--- config.mk ---
export PLATFORM = ihp-sg13g2
export DESIGN_NAME = uart_fifo_ctrl
export DESIGN_NICKNAME = d
export VERILOG_FILES = /design/src/rtl/uart_fifo_ctrl.sv
export SDC_FILE = /design/constraint.sdc
export NUM_CORES = 1
export LEC_CHECK = 0
export ABC_CLOCK_PERIOD_IN_PS = 1700
export BUFFER_PORTS_ARGS = -buffer_cell sg13g2_buf_2
export CAP_MARGIN = 5
export CORE_UTILIZATION = 50
export CTS_BUF_LIST = sg13g2_buf_16
export DETAILED_ROUTE_END_ITERATION = 10
export GPL_TIMING_DRIVEN = 0
export PLACE_DENSITY = 0.7
export SYNTH_ARGS = -nofsm -noshare
export SYNTH_HDL_FRONTEND = slang
export SYNTH_SLANG_ARGS = --single-unit
--- constraint.sdc ---
create_clock -name clk25 -period 1.7 [get_ports clk25]
set_input_delay 0.085 -clock clk25 [delete_from_list [all_inputs] [get_ports clk25]]
set_output_delay 0.085 -clock clk25 [all_outputs]
set_load 0.02 [all_outputs]
--- src/rtl/uart_fifo_ctrl.sv ---
`default_nettype none
// +--------------------------------------------------------------------------+
// | uart_fifo_ctrl: RX/TX byte FIFOs, status/ctrl registers and TX sequencer  |
// | Revision: 1.0                                                            |
// +--------------------------------------------------------------------------+
module uart_fifo_ctrl #(
    parameter int DEPTH_LOG2 = 4
) (
    input  logic        clk25,
    input  logic        rst,
    input  logic        enable_i,
    input  logic        readEnable_i,
    input  logic        mode_i,
    input  logic [31:0] dataSave_i,
    output logic [31:0] dataLoad_o,
    output logic        int_o,
    input  logic        rxdReady_i,
    input  logic [7:0]  rxdData_i,
    input  logic        txdBusy_i,
    output logic        txdStart_o,
    output logic [7:0]  txdData_o
);
    localparam int                DEPTH  = 1 << DEPTH_LOG2;
    localparam logic [DEPTH_LOG2:0] C_FULL = {1'b1, {DEPTH_LOG2{1'b0}}};

    typedef enum logic [1:0] {S_IDLE, S_START, S_WAIT_BUSY, S_WAIT_DONE} tx_state_t;

    logic [7:0]            rx_mem_q [DEPTH];
    logic [7:0]            tx_mem_q [DEPTH];
    logic [DEPTH_LOG2-1:0] rx_wr_q, rx_wr_d, rx_rd_q, rx_rd_d;
    logic [DEPTH_LOG2-1:0] tx_wr_q, tx_wr_d, tx_rd_q, tx_rd_d;
    logic [DEPTH_LOG2:0]   rx_cnt_q, rx_cnt_d, tx_cnt_q, tx_cnt_d;
    logic                  rx_ovf_q, rx_ovf_d, tx_ovf_q, tx_ovf_d;
    logic                  rx_ie_q, rx_ie_d, tx_ie_q, tx_ie_d;
    logic                  int_q, int_d;
    tx_state_t             state_q, state_d;
    logic [1:0]            tmo_q, tmo_d;
    logic [7:0]            txd_data_q, txd_data_d;

    logic w_data_rd, w_data_wr, w_stat_rd, w_ctrl_wr;
    logic w_rx_empty, w_rx_full, w_tx_empty, w_tx_full;
    logic w_rx_push, w_rx_pop, w_rx_drop, w_tx_push, w_tx_pop, w_tx_drop;
    logic [31:0] w_status;

    assign w_data_rd  = enable_i &  readEnable_i & ~mode_i;
    assign w_data_wr  = enable_i & ~readEnable_i & ~mode_i;
    assign w_stat_rd  = enable_i &  readEnable_i &  mode_i;
    assign w_ctrl_wr  = enable_i & ~readEnable_i &  mode_i;

    assign w_rx_empty = (rx_cnt_q == '0);
    assign w_rx_full  = (rx_cnt_q == C_FULL);
    assign w_tx_empty = (tx_cnt_q == '0);
    assign w_tx_full  = (tx_cnt_q == C_FULL);

    // A pop in the same cycle frees the slot, so a push at full still lands.
    assign w_rx_pop   = w_data_rd & ~w_rx_empty;
    assign w_rx_push  = rxdReady_i & (~w_rx_full | w_rx_pop);
    assign w_rx_drop  = rxdReady_i & w_rx_full & ~w_rx_pop;
    assign w_tx_push  = w_data_wr & ~w_tx_full;
    assign w_tx_drop  = w_data_wr & w_tx_full;

    always_comb begin
        w_status                        = '0;
        w_status[0]                     = ~w_tx_full;
        w_status[1]                     = ~w_rx_empty;
        w_status[2]                     = rx_ovf_q;
        w_status[3]                     = tx_ovf_q;
        w_status[4]                     = rx_ie_q;
        w_status[5]                     = tx_ie_q;
        w_status[8 +: DEPTH_LOG2+1]     = rx_cnt_q;
        w_status[16 +: DEPTH_LOG2+1]    = tx_cnt_q;
    end

    assign dataLoad_o = mode_i ? w_status
                               : {24'h0, (w_rx_empty ? 8'h00 : rx_mem_q[rx_rd_q])};

    always_comb begin
        state_d    = state_q;
        tmo_d      = tmo_q;
        txd_data_d = txd_data_q;
        w_tx_pop   = 1'b0;
        case (state_q)
            S_IDLE: begin
                if (!w_tx_empty && !txdBusy_i) begin
                    w_tx_pop   = 1'b1;
                    txd_data_d = tx_mem_q[tx_rd_q];
                    state_d    = S_START;
                end
            end
            S_START: begin
                tmo_d   = 2'd0;
                state_d = S_WAIT_BUSY;
            end
            S_WAIT_BUSY: begin
                // Give up after four cycles so a dead transmitter cannot wedge the queue.
                if (txdBusy_i)           state_d = S_WAIT_DONE;
                else if (tmo_q == 2'd3)  state_d = S_IDLE;
                else                     tmo_d   = tmo_q + 2'd1;
            end
            S_WAIT_DONE: begin
                if (!txdBusy_i) state_d = S_IDLE;
            end
            default: state_d = S_IDLE;
        endcase
    end

    always_comb begin
        rx_wr_d  = rx_wr_q + {{(DEPTH_LOG2-1){1'b0}}, w_rx_push};
        rx_rd_d  = rx_rd_q + {{(DEPTH_LOG2-1){1'b0}}, w_rx_pop};
        tx_wr_d  = tx_wr_q + {{(DEPTH_LOG2-1){1'b0}}, w_tx_push};
        tx_rd_d  = tx_rd_q + {{(DEPTH_LOG2-1){1'b0}}, w_tx_pop};
        rx_cnt_d = rx_cnt_q + {{DEPTH_LOG2{1'b0}}, w_rx_push} - {{DEPTH_LOG2{1'b0}}, w_rx_pop};
        tx_cnt_d = tx_cnt_q + {{DEPTH_LOG2{1'b0}}, w_tx_push} - {{DEPTH_LOG2{1'b0}}, w_tx_pop};
        // A fresh overflow wins over the clear from a coincident status read.
        rx_ovf_d = w_rx_drop | (rx_ovf_q & ~w_stat_rd);
        tx_ovf_d = w_tx_drop | (tx_ovf_q & ~w_stat_rd);
        rx_ie_d  = w_ctrl_wr ? dataSave_i[0] : rx_ie_q;
        tx_ie_d  = w_ctrl_wr ? dataSave_i[1] : tx_ie_q;
        int_d    = (rx_ie_q & ~w_rx_empty) | (tx_ie_q & w_tx_empty & (state_q == S_IDLE));
    end

    always_ff @(posedge clk25) begin
        if (w_rx_push) rx_mem_q[rx_wr_q] <= rxdData_i;
        if (w_tx_push) tx_mem_q[tx_wr_q] <= dataSave_i[7:0];
    end

    always_ff @(posedge clk25) begin
        if (rst) begin
            rx_wr_q    <= '0;
            rx_rd_q    <= '0;
            tx_wr_q    <= '0;
            tx_rd_q    <= '0;
            rx_cnt_q   <= '0;
            tx_cnt_q   <= '0;
            rx_ovf_q   <= 1'b0;
            tx_ovf_q   <= 1'b0;
            rx_ie_q    <= 1'b0;
            tx_ie_q    <= 1'b0;
            int_q      <= 1'b0;
            state_q    <= S_IDLE;
            tmo_q      <= 2'd0;
            txd_data_q <= 8'h00;
        end else begin
            rx_wr_q    <= rx_wr_d;
            rx_rd_q    <= rx_rd_d;
            tx_wr_q    <= tx_wr_d;
            tx_rd_q    <= tx_rd_d;
            rx_cnt_q   <= rx_cnt_d;
            tx_cnt_q   <= tx_cnt_d;
            rx_ovf_q   <= rx_ovf_d;
            tx_ovf_q   <= tx_ovf_d;
            rx_ie_q    <= rx_ie_d;
            tx_ie_q    <= tx_ie_d;
            int_q      <= int_d;
            state_q    <= state_d;
            tmo_q      <= tmo_d;
            txd_data_q <= txd_data_d;
        end
    end

    assign txdStart_o = (state_q == S_START);
    assign txdData_o  = txd_data_q;
    assign int_o      = int_q;

endmodule
`default_nettype wire

# After elaboration in Yosys (flattened, before gate mapping)
# Memories as Yosys holds them, arrays and structs flattened. A register that Yosys moved wholly into a read port is not among the register bits.
# Index checks and enable logic that the tools add are counted.
[word_totals]
memories = 2
inputBits = 47
elab_cells = 90
ram_bits = 256
output_inout_bits = 42
regBits = 35
[mem_list]
columns = ["name", "depth", "width", "rd", "rd_ports_with_merged_regs", "wr", "line_no", "source"]
rows = [
  ["rx_mem_q", 16, 8, 1, 1, 1, "28", "logic [7:0] rx_mem_q [DEPTH];"],
  ["tx_mem_q", 16, 8, 1, 1, 1, "29", "logic [7:0] tx_mem_q [DEPTH];"],
]
[op_classes]
n_eq_ne = 11
addsub = 9
muxes = 17
bitwise_logic = 28
n_reduce_logical = 10
[ops]
columns = ["op", "n"]
rows = [
  ["2-to-1 mux 21 bit", 1],
  ["bitwise AND 1 bit", 17],
  ["adder 4 x 1 -> 4 bit", 4],
  ["2-to-1 mux 2 bit", 6],
  ["adder 5 x 1 -> 5 bit", 2],
  ["equality test 5 bit (second input constant)", 2],
  ["zero test 5 bit", 2],
  ["subtractor 5 x 1 -> 5 bit", 2],
  ["2-to-1 mux 8 bit", 1],
  ["inequality test 2 bit (second input constant)", 4],
  ["one-hot mux 2 bit (4 select lines)", 1],
  ["NOT 1 bit", 7],
  ["equality test 2 bit (second input constant)", 3],
  ["2-to-1 mux 1 bit", 6],
  ["AND reduction 3 bit", 2],
  ["2-to-1 mux 4 bit", 1],
  ["bitwise OR 1 bit", 4],
  ["one-hot mux 2 bit (2 select lines)", 1],
  ["inequality test 3 bit (second input constant)", 1],
  ["adder 2 x 1 -> 2 bit (second input constant)", 1],
  ["equality test 2 x 1 -> 1 bit (second input constant)", 1],
  ["zero test 1 bit", 2],
  ["zero test 2 bit", 1],
  ["AND reduction 2 bit", 1],
  ["other kinds (2)", 2],
]

# Logic depth before layout (Yosys ltp)
# Gate-level depths: netlist of the first run.
[logic_depth]
ltp_word = 7
ltp_mapped = 9
mapped_depth_nobuf = 5

# Worst setup path after synthesis of the first run
# Ideal clock, no wire load.
[synth_timing]
path_type = "register -> output"
startpoint = "reg, netlist name rx_rd_q[3]"
endpoint = "out dataLoad_o[4]"
path_buffers = 2
required_time_ps = 1615
setup_slack_ps = 394
arrival_ps = 1221
path_stages_with_launch = 7
path_cell_list = "dfrbpq_1 buf_1 buf_1 mux4_1 mux4_1 a22oi_1 inv_1"
[synth_lines]
columns = ["element", "line_no", "source"]
rows = [
  ["to (decl)", "15", "output logic [31:0] dataLoad_o,"],
]

==> impl_metrics.py, run 1 <==
metrics = {
    "status": {
        "outcome": "finished clean",
    },
    "power_and_ir_drop": {
        "switching_share": 0.172,
        "power_frac_clock": 0.341,
        "combPwrFrac": 0.101,
        "vdd_drop_max_v": 0.00947,
        "intPower_uw": 15500,
        "power_frac_seq": 0.557,
        "p_leak_uw": 1.48,
        "p_sw_uw": 3230,
        "pwr_density_cell_mw_per_mm2": 593,
    },
    "placement": {
        "dpl.hpwl_um": 33800,
        "place_inst": 1423,
        "dp_slack_ns": -0.327,
        "portBuffers": 31,
        "place_congestion": 0.450,
        "dpl_cell_area_mm2": 0.0290,
    },
    "layout": {
        "stdcell_count": 1485,
        "area_growth_pct": 21.3,
        "layout.nets": 1531,
        "drive_gt1_frac": 0.110,
        "diodes": 0,
        "final_area_mm2": 0.0316,
    },
    "routing": {
        "wl_metal3_um": 23000,
        "wl_per_cell_um": 32.7,
        "dr.pass1.iters": 5,
        "dr_wl_metal4_um": 711,
        "vias_per_cell": 5.89,
        "finalWirelength_um": 48600,
        "vias": 8751,
        "drt-metal2-wl_um": 24800,
        "route.detailed.drc": 0,
        "drtAntennaViolNets": 0,
        "drt-initial-drc-count": 375,
    },
    "cts": {
        "clkSinkCount": 299,
        "clkLatencyLatePin_ns": 0.27,
        "clk_pin_slew_worst_paths_ns": 0.02,
        "cts_tree": "done",
        "cts_buffer_depth": 3,
        "root_buffer": "buf_16",
        "htree_levels": 3,
        "cts_buffers": 47,
    },
    "sta": {
        "slew_headroom": 0.799,
        "fin_worst_skew_ns": 0.0107,
        "post-route-min-period_ns": 1.67,
        "drv_slew": 0,
        "drv_fanout": 0,
        "post-route-worst-setup-slack_ns": 0.0255,
        "hold_viol_final": 0,
        "fmax_mhz": 597,
        "timing.final.crit_share": 0.985,
        "tightest_slew_ns": 0.504,
        "setup_viol": 0,
    },
    "worst_setup_path": {
        "path_cells": "buf_2 -> buf_4 -> mux4_1 -> mux4_1 -> a22oi_1 -> inv_1 -> buf_2",
        "crit_type": "flip-flop to output pin",
        "crit_fanout": 8,
        "critPathArrivalTime_ns": 1.59,
        "required_ns": 1.62,
        "r2r_cells": 10,
        "cp_num_buf_inv": 4,
        "cpPeakStageDelay_ns": 0.27,
        "cp_slowest_cell": "mux4_1",
        "end_kind": "output pin",
        "start_kind": "flip-flop",
        "cp_num_cells": 7,
        "cpLargestDelayFamily": "buffers and inverters",
    },
    "grt": {
        "gr-usage-all-layers": 0.0916,
        "grt_pass1_wl_um": 71900,
        "grt-ovfl-total": 0,
        "grt_pass1_vias": 9272,
        "grt_antenna_before_repair": 0,
        "grt_max_degree": 9,
    },
    "flow_run": {
        "cap_violations": 0,
    },
    "logic_synthesis": {
        "yosysTopAreaCell": "dfrbpq_1",
        "synth-seq-cells": 299,
        "synth_top_area_frac": 0.562,
        "synthCells": 1029,
        "synth_seq_area_share": 0.562,
        "yosysWarningCount": 1,
        "syn_area_mm2": 0.0261,
        "synthFlopType": "dfrbpq_1",
        "synth_cell_type_count": 33,
        "synth.area.top_cells": "dfrbpq_1 (56%), mux2_1 (19%), mux4_1 (11%), buf_1 (2.4%), nor2_1 (1.2%)",
        "syn_avg_cell_area_um2": 25.3,
    },
    "floorplan": {
        "dieArea_mm2": 0.0694,
        "io_pins": 89,
        "die_x_um": 263,
        "initial_core_util": 0.504,
        "std_cell_rows": 60,
        "fp.coreArea_mm2": 0.0517,
        "tap_cells": 0,
        "dieHeight_um": 263,
    },
    "min_path": {
        "hold_depth": 3,
        "hold_path.class": "input port to flip-flop",
    },
}
## through the flow
step	power, uW	hold slack, ns	TNS (ns)	utilization
final	18800	0.0357	0	0.612
after global routing	19300	0.00242	-0.340	0.612
after CTS	18800	0.00367	-0.0356	0.608
after detailed placement	12400	0.259	-10.30	0.561
after global placement	12300	0.286	-0.221	0.553
after floorplan	11900	0.199	0	-
## worst reg2reg max path, delay by kind of cell (launching register included)
family / cells / stage delay [ns]
buffers and inverters: 5 / 0.59
DFF: 1 / 0.17
muxes: 1 / 0.15
and+or+nand+nor: 4 / 0.58
## layer usage
metal / up-vias / part of all wire / track usage
Metal1: 4605 / - / -
Metal2: 4011 / 0.51 / 0.213
Metal3: 132 / 0.47 / 0.158
Metal4: 3 / 0.015 / 0.000124
Metal5: - / 0.00097 / 0
## cell usage in the layout, fill, tap and decap left out, drive strengths merged, types with 10 or more instances in the layout
master	synthesis	final
nor2b	12	12
tielo	1	14
and2	15	15
buf	133	277
nand3	22	22
xor2	10	10
inv	16	16
mux4	78	78
dfrbpq	299	299
nand4	12	12
nand2	33	33
tiehi	1	299
mux2	266	266
a21oi	31	31
nor2	44	44
## timing repair
item / 4_1_cts / 5_1_grt
hold buffers: 1 / 0
cloned: 0 / 0
setup buffers: 10 / 6
endpoints found under the hold margin: 2 / 0
pin swaps: 4 / 3
gates resized for setup: 30 / 24
endpoints found under the setup margin: 89 / 125
## sequential cells by signal (all words and copies together) (netlist names)
name and flops:
rx_mem_q 128, tx_wr_q 4, state_q 2, txdData_o 8, rx_wr_q 4, tx_mem_q 128
tx_cnt_q 5, int_o 1, tx_ie_q 1, tx_rd_q 4, tmo_q 2, rx_ovf_q 1
tx_ovf_q 1, rx_rd_q 4, rx_ie_q 1, rx_cnt_q 5
## power by group through the flow
stage / registers (uW) / logic (uW) / clock network, uW
after floorplan: 10500 / 1360 / 0
after global placement: 10500 / 1790 / 0
after detailed placement: 10500 / 1850 / 0
after CTS: 10500 / 1890 / 6430
after global routing: 10500 / 2070 / 6690
final: 10500 / 1900 / 6410
## Yosys cell counts (6+ instances only)
cell type	instances
nor2_1	42
nor2b_1	12
nand4_1	12
buf_4	15
inv_1	16
mux4_1	78
nor3_1	6
and2_1	15
nand2_1	31
xor2_1	10
a22oi_1	9
nand3_1	22
xnor2_1	9
mux2_1	266
o21ai_1	9
buf_1	85
buf_2	21
a21oi_1	31
buf_8	12
dfrbpq_1	299
## worst paths after layout
check / from / end / slack, ns
worst min register to register: txdData_o[7]$_SDFFE_PP0P_ / txdData_o[7]$_SDFFE_PP0P_ / 0.30
worst max register to register: rx_cnt_q[0]$_SDFF_PP0_ / rx_mem_q[1][3]$_DFFE_PP_ / 0.08
worst max-delay path: rx_rd_q[3]$_SDFF_PP0_ / dataLoad_o[5] / 0.03
worst min-delay path: txdBusy_i / state_q[0]$_SDFFE_PP0P_ / 0.04
## area by class of cell
type	instances	area [um^2]
plain buffers	128	1350
clock buffers	50	2270
fillers	2430	20100
inverters	16	87.1
multi-input cells	579	10000
flip-flops and latches	299	14700
tie cells	313	2270
repair buffers	100	982
## cells by family after synthesis
family          share of synthesized area
mux                                 0.299
flops                               0.562
simple gates                       0.0566
buf+inv                            0.0535
compound gates                     0.0181
xor+xnor                           0.0106
other cells                      0.000557
Note: power is estimated with default switching activity, not from simulation.
==> inputs of run 2 (changes only) <==
--- a/config.mk
+++ b/config.mk
@@ -5,14 +5,15 @@
 export SDC_FILE = /design/constraint.sdc
 export NUM_CORES = 1
 export LEC_CHECK = 0
+export ABC_AREA = 1
 export ABC_CLOCK_PERIOD_IN_PS = 1700
-export BUFFER_PORTS_ARGS = -buffer_cell sg13g2_buf_2
 export CAP_MARGIN = 5
 export CORE_UTILIZATION = 50
 export CTS_BUF_LIST = sg13g2_buf_16
 export DETAILED_ROUTE_END_ITERATION = 10
+export DONT_BUFFER_PORTS = 1
 export GPL_TIMING_DRIVEN = 0
-export PLACE_DENSITY = 0.7
+export PLACE_DENSITY = 0.68
 export SYNTH_ARGS = -nofsm -noshare
 export SYNTH_HDL_FRONTEND = slang
 export SYNTH_SLANG_ARGS = --single-unit
==> run 2 against run 1 <==
Fmax rose by 3.1%. Sequential power about the same. Combinational power up 19%. Non-clock buffer count increased by 88. Clock-buffer cell count stayed put. Routed wire length increased by 35%.
==> impl_metrics.py, run 2 <==
metrics = {
    "sta": {
        "setup_viol": 0,
        "fmax_mhz": 616,
        "hold_viol_final": 0,
        "tns_ns": 0,
        "fin_worst_skew_ns": 0.00719,
        "rsz0062_at_grt": "true",
        "post-route-min-period_ns": 1.62,
        "drv_fanout": 0,
        "timing.final.crit_share": 0.956,
        "slew_headroom": 0.853,
        "tightest_slew_ns": 0.368,
        "drv_slew": 0,
    },
    "min_path": {
        "hold_path.class": "input port to flip-flop",
    },
    "routing": {
        "dr.pass1.iters": 5,
        "drtAntennaViolNets": 0,
        "finalWirelength_um": 65500,
        "drt-initial-drc-count": 1061,
        "wl_per_cell_um": 29.1,
        "vias": 13732,
        "route.detailed.drc": 0,
        "vias_per_cell": 6.09,
    },
    "placement": {
        "place_congestion": 0.458,
        "portBuffers": 0,
        "dpl.hpwl_um": 49200,
        "place_inst": 2130,
    },
    "flow_run": {
        "cap_violations": 0,
    },
    "layout": {
        "final_common_cell": "nand2_1",
        "layout.nets": 2301,
        "diodes": 0,
        "drive_gt1_frac": 0.101,
        "layout_common_cells": "nand2_1 (360), o21ai_1 (329), tiehi (299), dfrbpq_1 (292), buf_1 (211)",
        "area_growth_pct": 27.0,
        "fillCellCount": 2627,
        "stdcell_count": 2255,
    },
    "worst_setup_path": {
        "crit_path_frequent_cell": "buf_16",
        "crit_fanout": 5,
        "required_ns": 1.62,
        "cpPeakStageDelay_ns": 0.31,
        "cp_slowest_cell": "o21ai_1",
        "critPathArrivalTime_ns": 1.54,
        "crit_type": "flip-flop to output pin",
        "start_kind": "flip-flop",
        "end_kind": "output pin",
        "path_cells": "buf_8 -> buf_16 -> buf_16 -> buf_16 -> a21oi_2 -> a221oi_1 -> nor3_2 -> o21ai_1",
    },
    "logic_synthesis": {
        "netlist_top_cells_count": "nand2_1 (374), o21ai_1 (329), dfrbpq_1 (299)",
        "synth_top_area_frac": 0.554,
        "syn_area_mm2": 0.0264,
        "synth_compound_area_frac": 0.178,
        "muxShareOfSynthArea": 0.00412,
        "synthFlopType": "dfrbpq_1",
        "synthXorXnorAreaFrac": 0.00330,
        "synth_cell_type_count": 30,
        "synth_seq_area_share": 0.554,
        "synth-seq-cells": 299,
        "yosysWarningCount": 1,
        "syn_avg_cell_area_um2": 15.4,
        "yosysMostFrequentCell": "nand2_1",
        "synth_simple_gate_area_share": 0.188,
        "synthCells": 1717,
        "synth.area.top_cells": "dfrbpq_1 (55%), o21ai_1 (11%), nand2_1 (10%), a21oi_1 (5.0%), buf_1 (3.3%)",
        "yosysTopAreaCell": "dfrbpq_1",
        "synth_comb_area_leader": "simple AND/OR/NAND/NOR gates",
    },
    "cts": {
        "htree_levels": 3,
        "cts_tree": "done",
        "cts_buffers": 47,
        "root_buffer": "buf_16",
        "clk_pin_slew_worst_paths_ns": 0.02,
        "clkLatencyLatePin_ns": 0.26,
        "cts_buffer_depth": 3,
        "clkSinkCount": 299,
    },
    "power_and_ir_drop": {
        "p_leak_uw": 1.35,
        "vdd_drop_max_v": 0.0425,
        "total_power_uw": 19200,
        "pwr_density_cell_mw_per_mm2": 573,
    },
    "grt": {
        "grt_max_degree": 9,
        "grt-ovfl-total": 0,
        "gr-usage-all-layers": 0.120,
        "grt_antenna_before_repair": 0,
        "grt_pass1_wl_um": 95900,
        "grt_pass1_vias": 12994,
    },
    "floorplan": {
        "io_pins": 89,
        "die_x_um": 265,
        "fp.coreArea_mm2": 0.0520,
        "initial_core_util": 0.508,
        "dieHeight_um": 265,
        "std_cell_rows": 60,
        "dieArea_mm2": 0.0702,
        "tap_cells": 0,
    },
    "status": {
        "outcome": "finished clean",
    },
}
-- run 2: cell types whose count changed in the layout (fill, tap and decap cells not counted), sizes merged, moves of 15 or more --
cell | previous run | this run
o21ai | 9 | 329
nor3 | 6 | 34
nand3 | 22 | 88
mux4 | 78 | 0
mux2 | 266 | 6
a21oi | 31 | 149
buf | 277 | 357
nor2 | 44 | 65
nand2b | 3 | 28
nand2 | 33 | 393
a221oi | 0 | 19
inv | 16 | 135
and2 | 15 | 0
-- run 2: worst paths after layout --
check / start / to / slack (ns) / depth (start not counted)
worst max-delay path: rx_rd_q[2]$_SDFF_PP0_ / dataLoad_o[5] / 0.08 / 8
worst min-delay path: rxdData_i[6] / rx_mem_q[13][6]$_DFFE_PP_ / 0.05 / 2
worst max register to register: rx_cnt_q[2]$_SDFF_PP0_ / rx_mem_q[0][4]$_DFFE_PP_ / 0.09 / 11
worst min register to register: tx_mem_q[7][5]$_DFFE_PP_ / tx_mem_q[7][5]$_DFFE_PP_ / 0.29 / 2
-- run 2: critical path: cells and delay by family, from the launching register on --
family	cells	cell delay [ns]
AO/OA/AOI/OAI	3	0.63
buffers and inverters	4	0.31
flip-flops	1	0.24
AND/OR/NAND/NOR	1	0.09
-- run 2: cell families after synthesis --
kind of cell | after synthesis
other cells | 2
xor+xnor | 6
mux | 6
buf+inv | 274
simple gates | 625
flops | 299
compound gates | 505
-- run 2: layout make-up --
cell class | instances | area [um^2] | share of cell area
clock buffer | 50 | 2270 | 0.0676
sequential | 299 | 14700 | 0.437
tie | 313 | 2270 | 0.0677
inverter | 135 | 757 | 0.0226
buffer | 128 | 1400 | 0.0417
multi-input combinational | 1142 | 10000 | 0.299
timing repair buffer | 188 | 2150 | 0.0640
-- run 2: timing repair --
action                                  4_1_cts  5_1_grt
pin swaps                                    19       26
gates resized for setup                     104      108
setup buffers                                17       62
hold buffers                                  9        0
hold endpoints to repair                     20        0
endpoints found under the setup margin      215      221
-- run 2: power breakdown --
group	internal [uW]	switching, uW	total [uW]
combinational	805	1470	2270
sequential	10200	274	10500
clock	4280	2140	6420
-- run 2: metrics by stage --
step	setup WS (ns)	area, um^2	hold slack, ns	utilization
floorplan	0.316	28700	0.184	-
global placement	-0.112	28700	0.189	0.551
detailed placement	-0.569	29400	0.192	0.565
CTS	-0.0645	32400	0.00547	0.622
global route	-0.0270	33600	0.0174	0.645
finish	0.0756	33600	0.0512	0.645
-- run 2: routing by layer --
| metal | routed length (um) | part of all wire | track usage |
|---|---|---|---|
| Metal3 | 25600 | 0.39 | 0.170 |
| Metal4 | 6280 | 0.096 | 0.0161 |
| Metal5 | 33 | 0.00050 | 0 |
| Metal2 | 33600 | 0.51 | 0.309 |
==> inputs of run 3 (changes only) <==
--- a/config.mk
+++ b/config.mk
@@ -9,7 +9,7 @@
 export ABC_CLOCK_PERIOD_IN_PS = 1700
 export CAP_MARGIN = 5
 export CORE_UTILIZATION = 50
-export CTS_BUF_LIST = sg13g2_buf_16
+export CTS_BUF_LIST = sg13g2_buf_8
 export DETAILED_ROUTE_END_ITERATION = 10
 export DONT_BUFFER_PORTS = 1
 export GPL_TIMING_DRIVEN = 0
==> run 3 against run 2 <==
Non-clock buffer count is 6 lower. Die area stayed put. Setup slack worse by 0.046 ns. First-iteration DRC count is 2.5% higher. Combinational power hardly changed. Power is 13% lower. Sequential power hardly changed. Routed wire length is 1.3% lower. Global-route usage is 0.16 points lower. Critical path depth is 1 higher. Largest cell class unchanged.
==> impl_metrics.py, run 3 (synthesis results as in run 2) <==
metrics = {
    "routing": {
        "drtAntennaViolNets": 0,
        "finalWirelength_um": 64700,
        "vias": 13668,
        "dr.pass1.iters": 4,
        "drt-initial-drc-count": 1087,
        "vias_per_cell": 6.07,
        "wl_per_cell_um": 28.7,
        "route.detailed.drc": 0,
    },
    "layout": {
        "final_util": 0.623,
        "diodes": 0,
        "fillCellCount": 2743,
        "area_growth_pct": 22.6,
        "final_area_mm2": 0.0324,
        "final_common_cell": "nand2_1",
        "layout.nets": 2295,
        "stdcell_count": 2250,
        "layout_common_cells": "nand2_1 (362), o21ai_1 (329), tiehi (299), dfrbpq_1 (292), buf_1 (204)",
        "drive_gt1_frac": 0.100,
    },
    "sta": {
        "rsz0062_at_grt": "true",
        "hold_viol_final": 0,
        "drv_fanout": 0,
        "drv_slew": 0,
        "post-route-min-period_ns": 1.67,
        "tightest_slew_ns": 0.385,
        "setup_viol": 0,
        "tns_ns": 0,
        "slew_headroom": 0.846,
        "fmax_mhz": 599,
        "fin_worst_skew_ns": 0.0117,
        "timing.final.crit_share": 0.983,
    },
    "worst_setup_path": {
        "cpPeakStageDelay_ns": 0.34,
        "cpLargestDelayFamily": "compound AO/OA/AOI/OAI gates",
        "crit_type": "flip-flop to output pin",
        "cp_num_buf_inv": 4,
        "r2r_cells": 13,
        "cp_slowest_cell": "a221oi_1",
        "end_kind": "output pin",
        "rr_endpoint": "rx_mem_q[5][0]$_DFFE_PP_",
        "start_kind": "flip-flop",
        "regToRegSetupSlack_ns": 0.08,
        "crit_fanout": 8,
        "critPathArrivalTime_ns": 1.59,
        "r2r_start": "rx_cnt_q[2]$_SDFF_PP0_",
        "path_cells": "inv_4 -> buf_16 -> buf_16 -> buf_8 -> nand2_1 -> a221oi_1 -> nor3_2 -> nor3_2 -> a21o_2",
        "required_ns": 1.62,
    },
    "grt": {
        "grt_max_degree": 9,
        "gr-usage-all-layers": 0.118,
        "grt-ovfl-total": 0,
        "grt_antenna_before_repair": 0,
        "grt_pass1_vias": 12897,
        "grt_pass1_wl_um": 94800,
    },
    "cts": {
        "root_buffer": "buf_8",
        "cts_tree": "done",
        "cts_buffer_depth": 3,
        "htree_levels": 3,
        "clk_pin_slew_worst_paths_ns": 0.04,
        "clkLatencyLatePin_ns": 0.29,
        "clkSinkCount": 299,
        "cts_buffers": 47,
    },
    "placement": {
        "portBuffers": 0,
        "place_inst": 2130,
        "dpl.hpwl_um": 49200,
        "place_congestion": 0.458,
        "dpl_cell_area_mm2": 0.0294,
    },
    "floorplan": {
        "io_pins": 89,
        "dieHeight_um": 265,
        "dieArea_mm2": 0.0702,
        "tap_cells": 0,
        "die_x_um": 265,
        "fp.coreArea_mm2": 0.0520,
        "initial_core_util": 0.508,
        "std_cell_rows": 60,
    },
    "flow_run": {
        "cap_violations": 0,
    },
    "power_and_ir_drop": {
        "vdd_drop_max_v": 0.0239,
        "p_leak_uw": 1.39,
        "pwr_density_cell_mw_per_mm2": 517,
    },
    "min_path": {
        "min_from": "dataSave_i[7]",
        "min_to": "tx_mem_q[0][7]$_DFFE_PP_",
        "hold_depth": 2,
        "hold_path.class": "input port to flip-flop",
    },
    "status": {
        "outcome": "finished clean",
    },
}
[run 3: worst register-to-register path, stage by stage, from the launching register on]
cell and delay, ns:
dfrbpq_2 0.19, buf_8 0.07, nor3_2 0.04, nand3_1 0.04, buf_4 0.09, nand3_1 0.13, a21oi_2 0.15, buf_8 0.12
nand2_2 0.07, nor2_2 0.13, nand2_2 0.12, buf_4 0.11, buf_4 0.10, o21ai_1 0.09
[run 3: final cells by class]
cell class,instances,area [um^2],share of cell area
flip-flops and latches,299,14700,0.453
repair buffers,179,2090,0.0646
tie cells,313,2270,0.0701
clock inverters,2,16.3,0.000504
multi-input cells,1142,10000,0.310
plain buffers,131,1390,0.0430
inverters,135,760,0.0235
clock buffers,49,1160,0.0357
[run 3: per-layer routing]
metal | share of wire | vias to the layer above | track usage | wire length (um)
Metal5 | 0.00036 | - | 0 | 23
Metal4 | 0.080 | 4 | 0.0122 | 5180
Metal3 | 0.40 | 606 | 0.169 | 25800
Metal2 | 0.52 | 6375 | 0.306 | 33700
Metal1 | - | 6683 | - | -
[run 3: per-stage QoR]
| step | setup slack (ns) | hold slack, ns | power (uW) |
|---|---|---|---|
| after detailed placement | -0.569 | 0.192 | 12700 |
| after CTS | -0.0619 | 0.0124 | 16600 |
| after global placement | -0.112 | 0.189 | 12500 |
| after floorplan | 0.316 | 0.184 | 12000 |
| final | 0.0292 | 0.0401 | 16700 |
| after global routing | -0.0528 | 0.0234 | 17300 |
[run 3: power breakdown]
part,switching (uW),internal (uW),total (uW)
Clock,1800,2130,3940
Combinational,1470,831,2300
Sequential,275,10200,10500
[run 3: timing repair]
item                                    in CTS  in global routing
hold endpoints to repair                    21                  0
hold buffers                                10                  0
endpoints found under the setup margin     213                209
pin swaps                                   20                 29
resized for setup                          121                 89
setup buffers                               15                 53
gates cloned                                 0                  0
[run 3: how the worst max path moves through the flow]
| stage | start | endpoint | slack (ns) | cells past startpoint |
|---|---|---|---|---|
| 3_3_place_gp | rx_cnt_q[1]$_SDFF_PP0_ | rx_mem_q[7][0]$_DFFE_PP_ | -0.11 | 12 |
| 2_1_floorplan | rx_cnt_q[1]$_SDFF_PP0_ | rx_mem_q[7][0]$_DFFE_PP_ | 0.32 | 12 |
| 3_5_place_dp | rx_cnt_q[1]$_SDFF_PP0_ | rx_mem_q[7][0]$_DFFE_PP_ | -0.57 | 14 |
| 4_1_cts | tx_cnt_q[1]$_SDFF_PP0_ | tx_mem_q[4][3]$_DFFE_PP_ | -0.06 | 11 |
| 6_report | rx_rd_q[2]$_SDFF_PP0_ | dataLoad_o[0] | 0.03 | 9 |
| 5_1_grt | rx_rd_q[2]$_SDFF_PP0_ | dataLoad_o[0] | -0.05 | 7 |
